$ cat config.mk
export PLATFORM = ihp-sg13g2
export DESIGN_NAME = uart_receiver
export DESIGN_NICKNAME = d
export VERILOG_FILES = /design/src/rtl/uart_pkg.sv /design/src/rtl/uart_sync.sv /design/src/rtl/uart_receiver.sv
export SDC_FILE = /design/constraint.sdc
export NUM_CORES = 1
export LEC_CHECK = 0
export BUFFER_PORTS_ARGS = -buffer_cell sg13g2_buf_2
export CAP_MARGIN = 20
export CORE_UTILIZATION = 58
export CTS_CLUSTER_DIAMETER = 50
export DETAILED_ROUTE_END_ITERATION = 8
export PLACE_DENSITY = 0.86
export SYNTH_ARGS = -nofsm -noshare
export SYNTH_HDL_FRONTEND = slang
export SYNTH_SLANG_ARGS = --single-unit
$ cat constraint.sdc
create_clock -name clk -period 1.2 [get_ports clk]
set_input_delay 0.24 -clock clk [delete_from_list [all_inputs] [get_ports clk]]
set_output_delay 0.24 -clock clk [all_outputs]
set_load 0.02 [all_outputs]
$ cat src/rtl/uart_pkg.sv
// Shared UART definitions: receiver state encoding, default frame geometry
// and the oversample-counter width helper used by the receive and transmit paths.
package uart_pkg;

    typedef enum logic [2:0] {
        ST_IDLE,
        ST_START,
        ST_DATA,
        ST_STOP,
        ST_BREAK
    } rx_state_e;

    localparam int OVERSAMPLE_DEFAULT = 16;
    localparam int DATA_BITS_DEFAULT  = 8;

    // Width of a counter that walks through one bit period of oversample ticks.
    function automatic int CNT_W(input int oversample);
        return $clog2(oversample);
    endfunction

endpackage

$ cat src/rtl/uart_sync.sv
// Two-flop synchronizer for a single asynchronous input, with a selectable
// value loaded on reset so an idle line does not look like activity.
module uart_sync #(
    parameter logic RESET_VAL = 1'b0
) (
    input  logic clk,
    input  logic reset,
    input  logic d,
    output logic q
);

    logic meta_q, meta_d;
    logic sync_q, sync_d;

    // Next-state of the chain: each stage takes the one before it.
    always_comb begin
        meta_d = d;
        sync_d = meta_q;
    end

    // Synchronizer stages with synchronous reset to the idle value.
    // NOTE: clocked state uses <= so every flop samples pre-edge values; = here would collapse the chain into one stage.
    always_ff @(posedge clk) begin
        if (reset) begin
            meta_q <= RESET_VAL;
            sync_q <= RESET_VAL;
        end else begin
            meta_q <= meta_d;
            sync_q <= sync_d;
        end
    end

    assign q = sync_q;

endmodule

$ cat src/rtl/uart_receiver.sv
// 8N1-style UART receiver: oversamples the synchronized rx line on rxClk
// enable ticks, recovers frames, and hands bytes to the host with
// ready / frame_err / overrun status.
module uart_receiver
    import uart_pkg::*;
#(
    parameter int OVERSAMPLE = OVERSAMPLE_DEFAULT,
    parameter int DATA_BITS  = DATA_BITS_DEFAULT
) (
    input  logic                 clk,
    input  logic                 reset,
    input  logic                 rxClk,
    input  logic                 rx,
    input  logic                 ready_clr,
    output logic [DATA_BITS-1:0] data,
    output logic                 ready,
    output logic                 frame_err,
    output logic                 overrun,
    output logic                 busy
);

    localparam int                CNT_BITS = CNT_W(OVERSAMPLE);
    localparam int                IDX_W    = (DATA_BITS > 1) ? $clog2(DATA_BITS) : 1;
    localparam logic [CNT_BITS-1:0] CNT_HALF = CNT_BITS'(OVERSAMPLE / 2 - 1);
    localparam logic [CNT_BITS-1:0] CNT_LAST = CNT_BITS'(OVERSAMPLE - 1);
    localparam logic [IDX_W-1:0]    IDX_LAST = IDX_W'(DATA_BITS - 1);

    logic rx_s;

    rx_state_e            state_q, state_d;
    logic [CNT_BITS-1:0]  cnt_q, cnt_d;
    logic [IDX_W-1:0]     bit_idx_q, bit_idx_d;
    logic [DATA_BITS-1:0] shift_q, shift_d;
    logic [DATA_BITS-1:0] data_q, data_d;
    logic                 ready_q, ready_d;
    logic                 frame_err_q, frame_err_d;
    logic                 overrun_q, overrun_d;

    uart_sync #(.RESET_VAL(1'b1)) u_rx_sync (
        .clk   (clk),
        .reset (reset),
        .d     (rx),
        .q     (rx_s)
    );

    // Frame FSM, bit timing and host-side flags; the FSM only advances on ticks.
    always_comb begin
        // NOTE: every signal gets its hold value first, so no path through the case leaves one unassigned and no latch is inferred.
        state_d     = state_q;
        cnt_d       = cnt_q;
        bit_idx_d   = bit_idx_q;
        shift_d     = shift_q;
        data_d      = data_q;
        ready_d     = ready_q;
        frame_err_d = frame_err_q;
        overrun_d   = overrun_q;

        // Host acknowledge acts every cycle; a completing frame below overrides it.
        if (ready_clr) begin
            ready_d   = 1'b0;
            overrun_d = 1'b0;
        end

        if (rxClk) begin
            unique case (state_q)
                ST_IDLE: begin
                    if (!rx_s) begin
                        state_d = ST_START;
                        cnt_d   = '0;
                    end
                end
                ST_START: begin
                    if (cnt_q == CNT_HALF) begin
                        if (!rx_s) begin
                            state_d   = ST_DATA;
                            cnt_d     = '0;
                            bit_idx_d = '0;
                        end else begin
                            state_d = ST_IDLE;
                        end
                    end else begin
                        cnt_d = cnt_q + 1'b1;
                    end
                end
                ST_DATA: begin
                    if (cnt_q == CNT_LAST) begin
                        // LSB arrives first, so shifting right lands it in bit 0 at the end.
                        shift_d = DATA_BITS'({rx_s, shift_q} >> 1);
                        cnt_d   = '0;
                        if (bit_idx_q == IDX_LAST) begin
                            state_d = ST_STOP;
                        end else begin
                            bit_idx_d = bit_idx_q + 1'b1;
                        end
                    end else begin
                        cnt_d = cnt_q + 1'b1;
                    end
                end
                ST_STOP: begin
                    if (cnt_q == CNT_LAST) begin
                        cnt_d = '0;
                        if (rx_s) begin
                            data_d      = shift_q;
                            frame_err_d = 1'b0;
                            ready_d     = 1'b1;
                            // An unacknowledged byte is being overwritten, unless the host acks on this very cycle.
                            if (ready_q && !ready_clr) begin
                                overrun_d = 1'b1;
                            end
                            state_d = ST_IDLE;
                        end else begin
                            frame_err_d = 1'b1;
                            state_d     = ST_BREAK;
                        end
                    end else begin
                        cnt_d = cnt_q + 1'b1;
                    end
                end
                ST_BREAK: begin
                    // Wait for the line to return high so a held-low line yields one error, not a stream of frames.
                    if (rx_s) begin
                        state_d = ST_IDLE;
                    end
                end
                default: begin
                    state_d = ST_IDLE;
                end
            endcase
        end
    end

    // State and output registers with synchronous active-high reset.
    always_ff @(posedge clk) begin
        if (reset) begin
            // NOTE: the shift register is cleared with the rest; it is a handful of flops, not a memory array, so resetting it is cheap and keeps state deterministic.
            state_q     <= ST_IDLE;
            cnt_q       <= '0;
            bit_idx_q   <= '0;
            shift_q     <= '0;
            data_q      <= '0;
            ready_q     <= 1'b0;
            frame_err_q <= 1'b0;
            overrun_q   <= 1'b0;
        end else begin
            state_q     <= state_d;
            cnt_q       <= cnt_d;
            bit_idx_q   <= bit_idx_d;
            shift_q     <= shift_d;
            data_q      <= data_d;
            ready_q     <= ready_d;
            frame_err_q <= frame_err_d;
            overrun_q   <= overrun_d;
        end
    end

    assign data      = data_q;
    assign ready     = ready_q;
    assign frame_err = frame_err_q;
    assign overrun   = overrun_q;
    assign busy      = (state_q != ST_IDLE);

endmodule

* Word-level counts from Yosys, hierarchy flattened
Cells that the tools add are included.
** Operators by class
- Reductions and logical operators :: 13
- Multiplexer cells :: 30
- Eq/ne operators :: 15
- Add/sub/neg operators :: 2
** Operators with widths (number)
- two-way mux 3 bit :: 11
- case mux 3 bit (5 select lines) :: 1
- inequality test 2 bit, second input constant :: 7
- two-way mux 1 bit :: 12
- two-way mux 4 bit :: 3
- case mux 4 bit (3 select lines) :: 1
- AND reduction 7 bit :: 1
- == test 3 x 2 -> 1 bit, second input constant :: 2
- == test 3 bit, second input constant :: 2
- case mux 3 bit (2 select lines) :: 1
- AND reduction 3 bit :: 2
- AND reduction 6 bit :: 1
- nonzero test 3 bit :: 2
- adder 4 x 1 -> 4 bit, second input constant :: 1
- == test 4 x 3 -> 1 bit, second input constant :: 1
- == test 4 bit, second input constant :: 1
- AND reduction 4 bit :: 1
- adder 3 x 1 -> 3 bit, second input constant :: 1
- == test 3 x 1 -> 1 bit, second input constant :: 1
- logical NOT 3 bit :: 1
- two-way mux 2 bit :: 1
- inequality test 2 x 1 -> 1 bit, second input constant :: 1
- AND reduction 2 bit :: 1
- nonzero test 2 bit :: 1
- other kinds (3) :: 3
** Storage, ports and cells
- Word-level logic and storage cells :: 70
- Register bits after elaboration :: 31

* Logic depth before layout (Yosys ltp)
Gate-level depths: netlist of the first run.
- Depth in word-level cells :: 7
- Depth in mapped cells :: 7
- Depth with buffers taken out :: 5

* Hierarchy
From an unflattened synthesis of the first run, not the netlist that was laid out.
** Second synthesis, totals
- Cells, all modules :: 181
- Area total of the unflattened synthesis :: 2863.1 µm²
** Modules (own cells, without submodules)
- uart_receiver :: times used 1, area each 2739.7 µm², cells each 176
- uart_sync :: times used 1, area each 123.4 µm², cells each 5

* Least setup slack after synthesis of the first run
Ideal clock, no wire load.
- Path kind :: register to register
- Start :: register cnt_q[0]
- End :: register state_q[1]
- Required time :: 1.078 ns
- Setup slack :: 0.100 ns
- Cell stages (with the launch flop) :: 6
- Data arrival time :: 0.978 ns
- Library setup time :: 0.122 ns
- Path through :: dfrbpq_1 nand3_1 nand2b_1 a21oi_1 and4_2 mux2_1
** Between the ends
- Word-level cells in the longest chain between the ends :: 3
** RTL lines
- start: declaration :: RTL line uart_receiver.sv:31 : logic [CNT_BITS-1:0] cnt_q, cnt_d;
- start signal: assignment :: RTL line uart_receiver.sv:146 : cnt_q <= cnt_d;
- == test 4 x 3 -> 1 bit / == test 4 bit (equally long branches) :: RTL line uart_receiver.sv:73, uart_receiver.sv:86, uart_receiver.sv:100
- inequality test 2 bit (no source line)
- AND reduction 7 bit (no source line) *
- end signal: assignment :: RTL line uart_receiver.sv:145 : state_q <= state_d;
- end: declaration :: RTL line uart_receiver.sv:30 : rx_state_e state_q, state_d;
Mark *: on every way between the ends. The rest lies on a longest branch, timed or not.
A chain may end at the register's enable or synchronous reset.

* Worst setup path after layout of the first run
- Start :: register state_q[1]
- End :: output busy
** Between the ends
- Word-level cells in the longest chain between the ends :: 1
** RTL lines
- nonzero test 3 bit :: RTL line uart_receiver.sv:160 : assign busy = (state_q != ST_IDLE);
- end: declaration :: RTL line uart_receiver.sv:19 : output logic busy
Every way passes these cells.

==> results of run 1 <==
-- routing by layer --
metal / part of all wire [%] / up-vias / global-route usage, %
Metal5: 0 / - / 0
Metal4: 4.2 / 0 / 0
Metal3: 42 / 42 / 9.94
Metal2: 54 / 606 / 17.9
Metal1: - / 715 / -
-- power by group through the flow --
stage / registers [mW] / logic [mW] / clock network [mW]
6_report: 1.41 / 0.0775 / 0.506
5_1_grt: 1.40 / 0.0871 / 0.571
4_1_cts: 1.40 / 0.0728 / 0.526
3_5_place_dp: 1.42 / 0.0725 / 0
3_3_place_gp: 1.42 / 0.0707 / 0
2_1_floorplan: 1.42 / 0.0496 / 0
-- synthesized netlist by cell type (4+ instances only) --
| library cell | instances | share of area (%) |
|---|---|---|
| buf_1 | 4 | 1.0 |
| a221oi_1 | 4 | 2.0 |
| nor3_1 | 5 | 1.6 |
| nand2b_1 | 9 | 2.8 |
| dfrbpq_1 | 31 | 53 |
| inv_1 | 5 | 0.95 |
| a21oi_1 | 25 | 7.9 |
| nor2_1 | 10 | 2.5 |
| nor2b_1 | 4 | 1.3 |
| nor3_2 | 4 | 2.3 |
| nand2_1 | 37 | 9.4 |
-- how the worst max path moves through the flow --
stage	from	to	depth (start not counted)
floorplan	cnt_q[0]	state_q[1]	5
global placement	cnt_q[1]	bit_idx_q[2]	6
global route	state_q[1]	busy	4
detailed placement	cnt_q[1]	bit_idx_q[2]	6
finish	state_q[1]	busy	4
CTS	cnt_q[1]	bit_idx_q[2]	6
-- state kept, by name, indices dropped and copies added (netlist names) --
signal	flops
data	8
shift_q	8
cnt_q	4
bit_idx_q	3
state_q	3
frame_err	1
overrun	1
ready	1
u_rx_sync.meta_q	1
u_rx_sync.q	1
-- logic make-up after synthesis --
logic type / after synthesis / synth area share [%]
muxes: 5 / 3.29
other: 1 / 0.253
AOI/OAI and AO/OA: 33 / 11.6
DFF: 31 / 53.0
and+or+nand+nor: 87 / 26.9
buffers and inverters: 12 / 3.93
xor gates and xnor gates: 2 / 1.01
-- what timing repair did --
item	in CTS	in global routing
endpoints found under the setup margin	0	14
resized for setup	0	8
hold buffers	0	0
setup buffers	0	3
-- through the flow --
step                setup slack (ns)  cell area [um2]
floorplan                      0.100             3080
global placement              0.0545             3290
CTS                           0.0123             3420
finish                        0.0769             3490
global route                -0.00793             3490
detailed placement            0.0332             3290
-- layout make-up --
class / instances / share of cell area [%]
clock inverters: 1 / 0.156
multi-input cells: 127 / 35.7
tie cells: 31 / 6.45
repair buffers: 36 / 9.42
flip-flops and latches: 31 / 43.7
clock buffers: 9 / 3.75
inverters: 5 / 0.781
==> reports/metrics.yaml, run 1 <==
status: "finished clean"
p_total_mw: 1.99
r2r_setup_slack_ns: 0.08
r2r_cells: 5
final_common_cell: "nand2_1"
die_area_um2: 11100
hold_ws_ns: 0.149
path_delay_family: "flip-flops"
whs_path_depth: 2
cts-root-buf: "buf_4"
clock_skew_ns: 0.00365
dp_hpwl_mm: 3.66
setup_tns_ns: 0
fin_util_pct: 73.6
pwr-share-seq_pct: 70.7
finalCritPeriodShare_pct: 93.6
synthCells: 171
antenna_found_initial: 0
num_rows: 18
cts_tree: "done"
fanout_violations: 0
drt_iter0_markers: 106
drive_gt1_share_pct: 19.6
tap_cells: 0
synth_cell_types: 32
instances_no_fill: 240
hp-class: "in2reg"
final-hold-violation-count: 0
hold_path_end: "overrun"
crit_type: "reg2out"
cp-end-kind: "primary output"
fill_cells: 210
multi_input_area_um2: 1240
tightest_slew_ns: 0.169
grt_usage_pct: 6.70
min_from: "ready_clr"
core_um2: 4740
wl_per_cell_um: 19.9
syn_avg_cell_area_um2: 16.8
crit_slowest_cell: "dfrbpq_1"
critPathArrivalTime_ns: 0.88
drtPass1Iterations: 4
place_inst: 227
routed-via-count: 1363
die_h_um: 105
grt_pass1_wl_mm: 8.01
final_net_count: 246
drt-metal2-wl_mm: 2.59
final_cell_mix: "nand2_1, tiehi, dfrbpq_1"
internal-power_mw: 1.70
crit_fanout: 6
start_util_pct: 60.5
path_buf_inv: 2
dr_wl_metal4_um: 202
postRouteAntennaNets: 0
viasPerCell: 5.68
cts_num_sinks: 31
grt_max_degree: 9
critPathLaunchType: "flip-flop"
post-route-min-period_ns: 1.12
drc_errors: 0
p_clk_share_pct: 25.4
drt-total-wl_mm: 4.78
yosys_warnings: 1
irDropWorstVdd_mv: 5.36
r2r_start: "cnt_q[3]"
cts_htree_levels: 3
ys.flop_type: "dfrbpq_1"
port_buffers: 16
die_x_um: 105
synth-seq-cells: 31
p_leak_nw: 95.8
regToRegEndpoint: "state_q[0]"
register_area_um2: 1520
cp.required_ns: 0.96
slew_viol_final: 0
dr_wl_metal3_mm: 1.99
comb_power_share_pct: 3.9
setup_viol: 0
relSlewSlack_pct: 93.2
slowest_delay_ns: 0.24
clockBufferDepth: 2
io_pins: 17
maxCapViolations: 0
clk_latency_ns: 0.22
p_sw_mw: 0.285
switching_share_pct: 14.3
clkTransAtPathRegs_ns: 0.04
cp_cell_sequence: "nor2_2 > buf_1 > nand2b_1 > buf_2"
fmaxAchievable_ghz: 0.890
num_antenna_cells: 0
cts-buffers-inserted: 9
power.density_nw_per_um2: 571
overflow: 0
gp_congestion: 0.459
ys_seq_area_share_pct: 53.0
grt_pass1_vias: 1403
synthesis.area_um2: 2860
area_delta_synth_final_pct: 21.7
Power figures use the tool's default switching activity.
==> run 2, diff against run 1 <==
--- a/config.mk
+++ b/config.mk
@@ -8,8 +8,9 @@
 export BUFFER_PORTS_ARGS = -buffer_cell sg13g2_buf_2
 export CAP_MARGIN = 20
-export CORE_UTILIZATION = 58
+export CORE_MARGIN = 22
+export CORE_UTILIZATION = 55
 export CTS_CLUSTER_DIAMETER = 50
 export DETAILED_ROUTE_END_ITERATION = 8
-export PLACE_DENSITY = 0.86
+export PLACE_DENSITY = 0.82
 export SYNTH_ARGS = -nofsm -noshare
 export SYNTH_HDL_FRONTEND = slang
==> constraint.sdc (replaced) <==
create_clock -name clk -period 1.2 [get_ports clk]
set_input_delay 0.18 -clock clk [delete_from_list [all_inputs] [get_ports clk]]
set_output_delay 0.18 -clock clk [all_outputs]
set_load 0.02 [all_outputs]
==> run 2 against run 1 <==
Effect of this change: die area rose by 22%; power fell by 0.54%; non-clock buffer count fell by 2; critical endpoint is now bit_idx_q[2].
==> reports/metrics.yaml, run 2 (synthesis gave the netlist of run 1 again) <==
status: "finished clean"
tightest_slew_ns: 0.241
gp_congestion: 0.514
postRouteAntennaNets: 0
cp.required_ns: 1.27
grt_pass1_wl_mm: 7.33
tap_cells: 0
final_common_cell: "nand2_1"
cts-buffers-inserted: 9
wl_per_cell_um: 18.4
routed-via-count: 1299
port_buffers: 16
clockBufferDepth: 2
area_delta_synth_final_pct: 20.0
relSlewSlack_pct: 90.4
cts_hold_buf: 0
die_h_um: 116
finalCritPeriodShare_pct: 95.0
cp-end-kind: "flip-flop"
cts_num_sinks: 31
io_pins: 17
use_metal2_pct: 12.6
drc_errors: 0
drt-total-wl_mm: 4.39
clkTransAtPathRegs_ns: 0.04
crit_fanout: 6
drive_gt1_share_pct: 17.2
p_leak_nw: 105
fanout_violations: 0
overflow: 0
hold_ws_ns: 0.0951
final-hold-violation-count: 0
critPathArrivalTime_ns: 1.21
final_cell_mix: "nand2_1, tiehi, dfrbpq_1"
dp_hpwl_mm: 3.41
grt_pass1_vias: 1323
rsz0062_at_grt: "yes"
die_x_um: 116
num_rows: 18
gr-usage-metal3_pct: 7.55
final_net_count: 244
clk_latency_ns: 0.22
drtPass1Iterations: 4
fill_cells: 241
viasPerCell: 5.46
drt_iter0_markers: 66
irDropWorstVdd_mv: 4.35
fin_util_pct: 70.2
hp-class: "in2reg"
grt_max_degree: 9
post-route-min-period_ns: 1.14
crit_type: "reg2reg"
antenna_found_initial: 0
p_total_mw: 1.98
core_um2: 4900
cts_tree: "done"
grt.busiest_layer: "Metal2"
die_area_um2: 13500
cts-root-buf: "buf_4"
num_antenna_cells: 0
critPathLaunchType: "flip-flop"
slew_viol_final: 0
clock_skew_ns: 0.00659
setup_viol: 0
start_util_pct: 58.5
cts_htree_levels: 3
grt_usage_pct: 4.88
maxCapViolations: 0
fmaxAchievable_ghz: 0.877
power.density_nw_per_um2: 575
use_metal4_pct: 0
-- run 2: final cells by class --
type / count / area [um2] / share of cell area [%]
Clock buffer: 9 / 131 / 3.80
Clock inverter: 1 / 5.44 / 0.158
Inverter: 5 / 27.2 / 0.792
Multi-Input combinational cell: 127 / 1230 / 35.8
Sequential cell: 31 / 1520 / 44.3
Tie cell: 31 / 225 / 6.54
Timing Repair Buffer: 34 / 294 / 8.55
-- run 2: report_power, final --
part	switching (mW)	internal, mW
Clock	0.226	0.276
Combinational	0.0455	0.0259
Sequential	0.00570	1.40
-- run 2: metal layers --
layer	routed length, um	part of all wire (%)
Metal2	2330	53
Metal3	1950	44
Metal4	105	2.4
Metal5	0	0
-- run 2: per-stage QoR --
step	setup TNS [ns]	instances	instance area (um2)	worst slack (ns)
3_5_place_dp	0	226	3280	0.0673
6_report	0	238	3440	0.0596
5_1_grt	-0.0393	238	3440	-0.0299
4_1_cts	0	236	3410	0.0526
3_3_place_gp	0	226	3280	0.103
2_1_floorplan	0	201	3080	0.100
-- run 2: critical path, cell delays in order, from the launching register on --
cell,delay (ns)
dfrbpq_2,0.21
nand3_1,0.13
nand2b_2,0.15
a21oi_1,0.11
buf_1,0.12
nand4_1,0.12
a221oi_1,0.16
-- run 2: worst paths after layout --
| path | startpoint | endpoint | slack [ns] | depth (start not counted) |
|---|---|---|---|---|
| max | cnt_q[1] | bit_idx_q[2] | 0.06 | 6 |
| min | ready_clr | overrun | 0.1 | 2 |
| max reg2reg | cnt_q[1] | bit_idx_q[2] | 0.06 | 6 |
| min reg2reg | u_rx_sync.meta_q | u_rx_sync.q | 0.28 | 1 |
-- run 2: what timing repair did --
action	CTS	global route
endpoints found under the setup margin	0	10
resized for setup	0	4
setup buffers	0	2
==> run 3, diff against run 2 <==
--- a/config.mk
+++ b/config.mk
@@ -15,3 +15,4 @@
 export SYNTH_ARGS = -nofsm -noshare
 export SYNTH_HDL_FRONTEND = slang
+export SYNTH_HIERARCHICAL = 1
 export SYNTH_SLANG_ARGS = --single-unit
==> constraint.sdc (replaced) <==
create_clock -name clk -period 1.2 [get_ports clk]
set_input_delay 0 -clock clk [delete_from_list [all_inputs] [get_ports clk]]
set_output_delay 0 -clock clk [all_outputs]
set_load 0.005 [all_outputs]
==> run 3 against run 2 <==
Effect of this change: synthesized cell count increased by 5.8%; hold slack got worse by 0.057 ns; critical path depth increased by 1; worst setup slack got worse by 0.00056 ns; register-to-register slack about the same; cell count increased by 8.4%; sequential cell count unchanged; count of clock-buffer cells in the layout unchanged; sequential share of layout area decreased by 1.7 points; first-iteration DRC count increased by 53%; sequential power about the same; critical endpoint unchanged; largest power group unchanged.
==> reports/metrics.yaml, run 3 <==
p_leak_nw: 103
yosys.area.top_type: "dfrbpq_1"
die_area_um2: 13500
gp_congestion: 0.513
yosys_warnings: 4
place_area_um2: 3340
die_h_um: 116
finalCritPeriodShare_pct: 95.1
min_from: "reset"
whs_path_depth: 4
grt_pass1_vias: 1461
grt_max_degree: 9
hold_ws_ns: 0.0385
regToRegEndpoint: "bit_idx_q[2]"
setup_viol: 0
io_pins: 17
cts-root-buf: "buf_4"
dp_hpwl_mm: 3.99
cp.required_ns: 1.30
synthesis.area_um2: 2860
clock_skew_ns: 0.00961
irDropWorstVdd_mv: 8.30
drt-total-wl_mm: 5.29
grt_pass1_wl_mm: 8.66
final_cell_mix: "nand2_1, tiehi, a21oi_1"
r2r_setup_slack_ns: 0.06
relSlewSlack_pct: 88.9
synth_cell_types: 29
cts_htree_levels: 3
drt_iter0_markers: 101
critPathLaunchType: "flip-flop"
crit_type: "reg2reg"
p_clk_share_pct: 23.6
grt_usage_pct: 5.69
die_x_um: 116
post-route-min-period_ns: 1.14
drtPass1Iterations: 4
cp-end-kind: "flip-flop"
comb_power_share_pct: 10.5
antenna_found_initial: 0
status: "finished clean"
fmaxAchievable_ghz: 0.876
drc_errors: 0
maxCapViolations: 0
yosysMostFrequentCell: "nand2_1"
area_delta_synth_final_pct: 25.1
yosysTopAreaCellShare_pct: 53.0
drive_gt1_share_pct: 17.1
setup_tns_ns: 0
crit_slowest_cell: "dfrbpq_2"
yosys-top-cells-count: "nand2_1, dfrbpq_1, a21oi_1"
wl_per_cell_um: 20.5
num_antenna_cells: 0
internal-power_mw: 1.80
overflow: 0
final_net_count: 264
cp_cell_sequence: "nor2b_2 > nand3_1 > a221oi_1 > buf_2 > buf_1 > a21o_1 > a21oi_1"
tap_cells: 0
port_buffers: 16
postRouteAntennaNets: 0
p_sw_mw: 0.393
slowest_delay_ns: 0.22
core_um2: 4900
synth-seq-cells: 31
cts_tree: "done"
path_delay_family: "compound AO/OA/AOI/OAI gates"
r2r_start: "state_q[0]"
clockBufferDepth: 2
fanout_violations: 0
cts-buffers-inserted: 9
clk_latency_ns: 0.22
critPathArrivalTime_ns: 1.24
final_common_cell: "nand2_1"
r2r_cells: 7
preCtsSetupSlack_ns: 0.0210
p_total_mw: 2.19
clkTransAtPathRegs_ns: 0.04
synthCells: 181
fin_area_um2: 3580
slew_viol_final: 0
hold_path_end: "bit_idx_q[1]"
final-hold-violation-count: 0
hp-class: "in2reg"
viasPerCell: 5.81
tightest_slew_ns: 0.278
ys.flop_type: "dfrbpq_1"
num_rows: 18
path_buf_inv: 2
ys_seq_area_share_pct: 53.0
routed-via-count: 1499
power.density_nw_per_um2: 612
switching_share_pct: 17.9
pwr-share-seq_pct: 65.8
syn_avg_cell_area_um2: 15.8
cts_num_sinks: 31
synth.area.top_cells: "dfrbpq_1, nand2_1, a21oi_1"
start_util_pct: 58.4
crit_fanout: 6
layout_setup_ws_ns: 0.0590
run 3: cell types whose count changed after synthesis, moves of 4 or more:
cell and change:
nor2_1 -4, o21ai_1 +4, a21oi_1 +4, nand3_1 +6
run 3: worst max path at each step:
stage | startpoint | endpoint | slack (ns) | cells past startpoint
after floorplan | cnt_q[1] | overrun | 0.11 | 6
after global placement | state_q[0] | bit_idx_q[2] | 0.08 | 6
after detailed placement | state_q[0] | bit_idx_q[2] | 0.02 | 6
after CTS | cnt_q[2] | state_q[0] | 0.004 | 6
after global routing | state_q[0] | bit_idx_q[1] | -0.02 | 6
final | state_q[0] | bit_idx_q[2] | 0.06 | 7
run 3: tightest hold or removal path: cells and delay by family:
kind                   cells  cell delay (ns)
and+or+nand+nor            2             0.10
buffers and inverters      1             0.07
AOI/OAI and AO/OA          1             0.04
run 3: layer usage:
| layer | global-route usage [%] | wire (um) |
|---|---|---|
| Metal2 | 15.1 | 2680 |
| Metal3 | 8.38 | 2240 |
| Metal4 | 0.174 | 372 |
| Metal5 | 0 | 0 |
run 3: what timing repair did:
item,in CTS,in global routing
endpoints found under the hold margin,3,0
pin swaps,0,5
setup buffers,0,5
gates resized for setup,1,9
endpoints found under the setup margin,1,19
hold buffers,2,0
run 3: cell families after synthesis:
family                    count (synthesis)  synth area share, %
AOI/OAI and AO/OA                        38                 12.6
xor gates and xnor gates                  1                0.507
buffers and inverters                    11                 3.04
DFF                                      31                 53.0
muxes                                     1                0.634
other                                     2                0.507
and+or+nand+nor                          97                 29.7
run 3: final cells by class:
cell class / count / area (um2)
Sequential cell: 31 / 1530
Multi-Input combinational cell: 137 / 1260
Fill cell: 217 / 1320
Clock inverter: 1 / 5.44
Tie cell: 31 / 225
Inverter: 5 / 29.0
Clock buffer: 9 / 131
Timing Repair Buffer: 44 / 406
run 3: stage by stage:
step	utilization [%]	cells
3_5_place_dp	68.3	241
3_3_place_gp	68.3	241
4_1_cts	71.7	253
2_1_floorplan	-	210
5_1_grt	73.1	258
6_report	73.1	258
run 3: power groups by stage:
stage	registers [mW]	logic [mW]	clock network, mW
6_report	1.44	0.230	0.518
5_1_grt	1.44	0.255	0.571
4_1_cts	1.44	0.204	0.528
3_5_place_dp	1.45	0.197	0
3_3_place_gp	1.45	0.188	0
2_1_floorplan	1.45	0.145	0
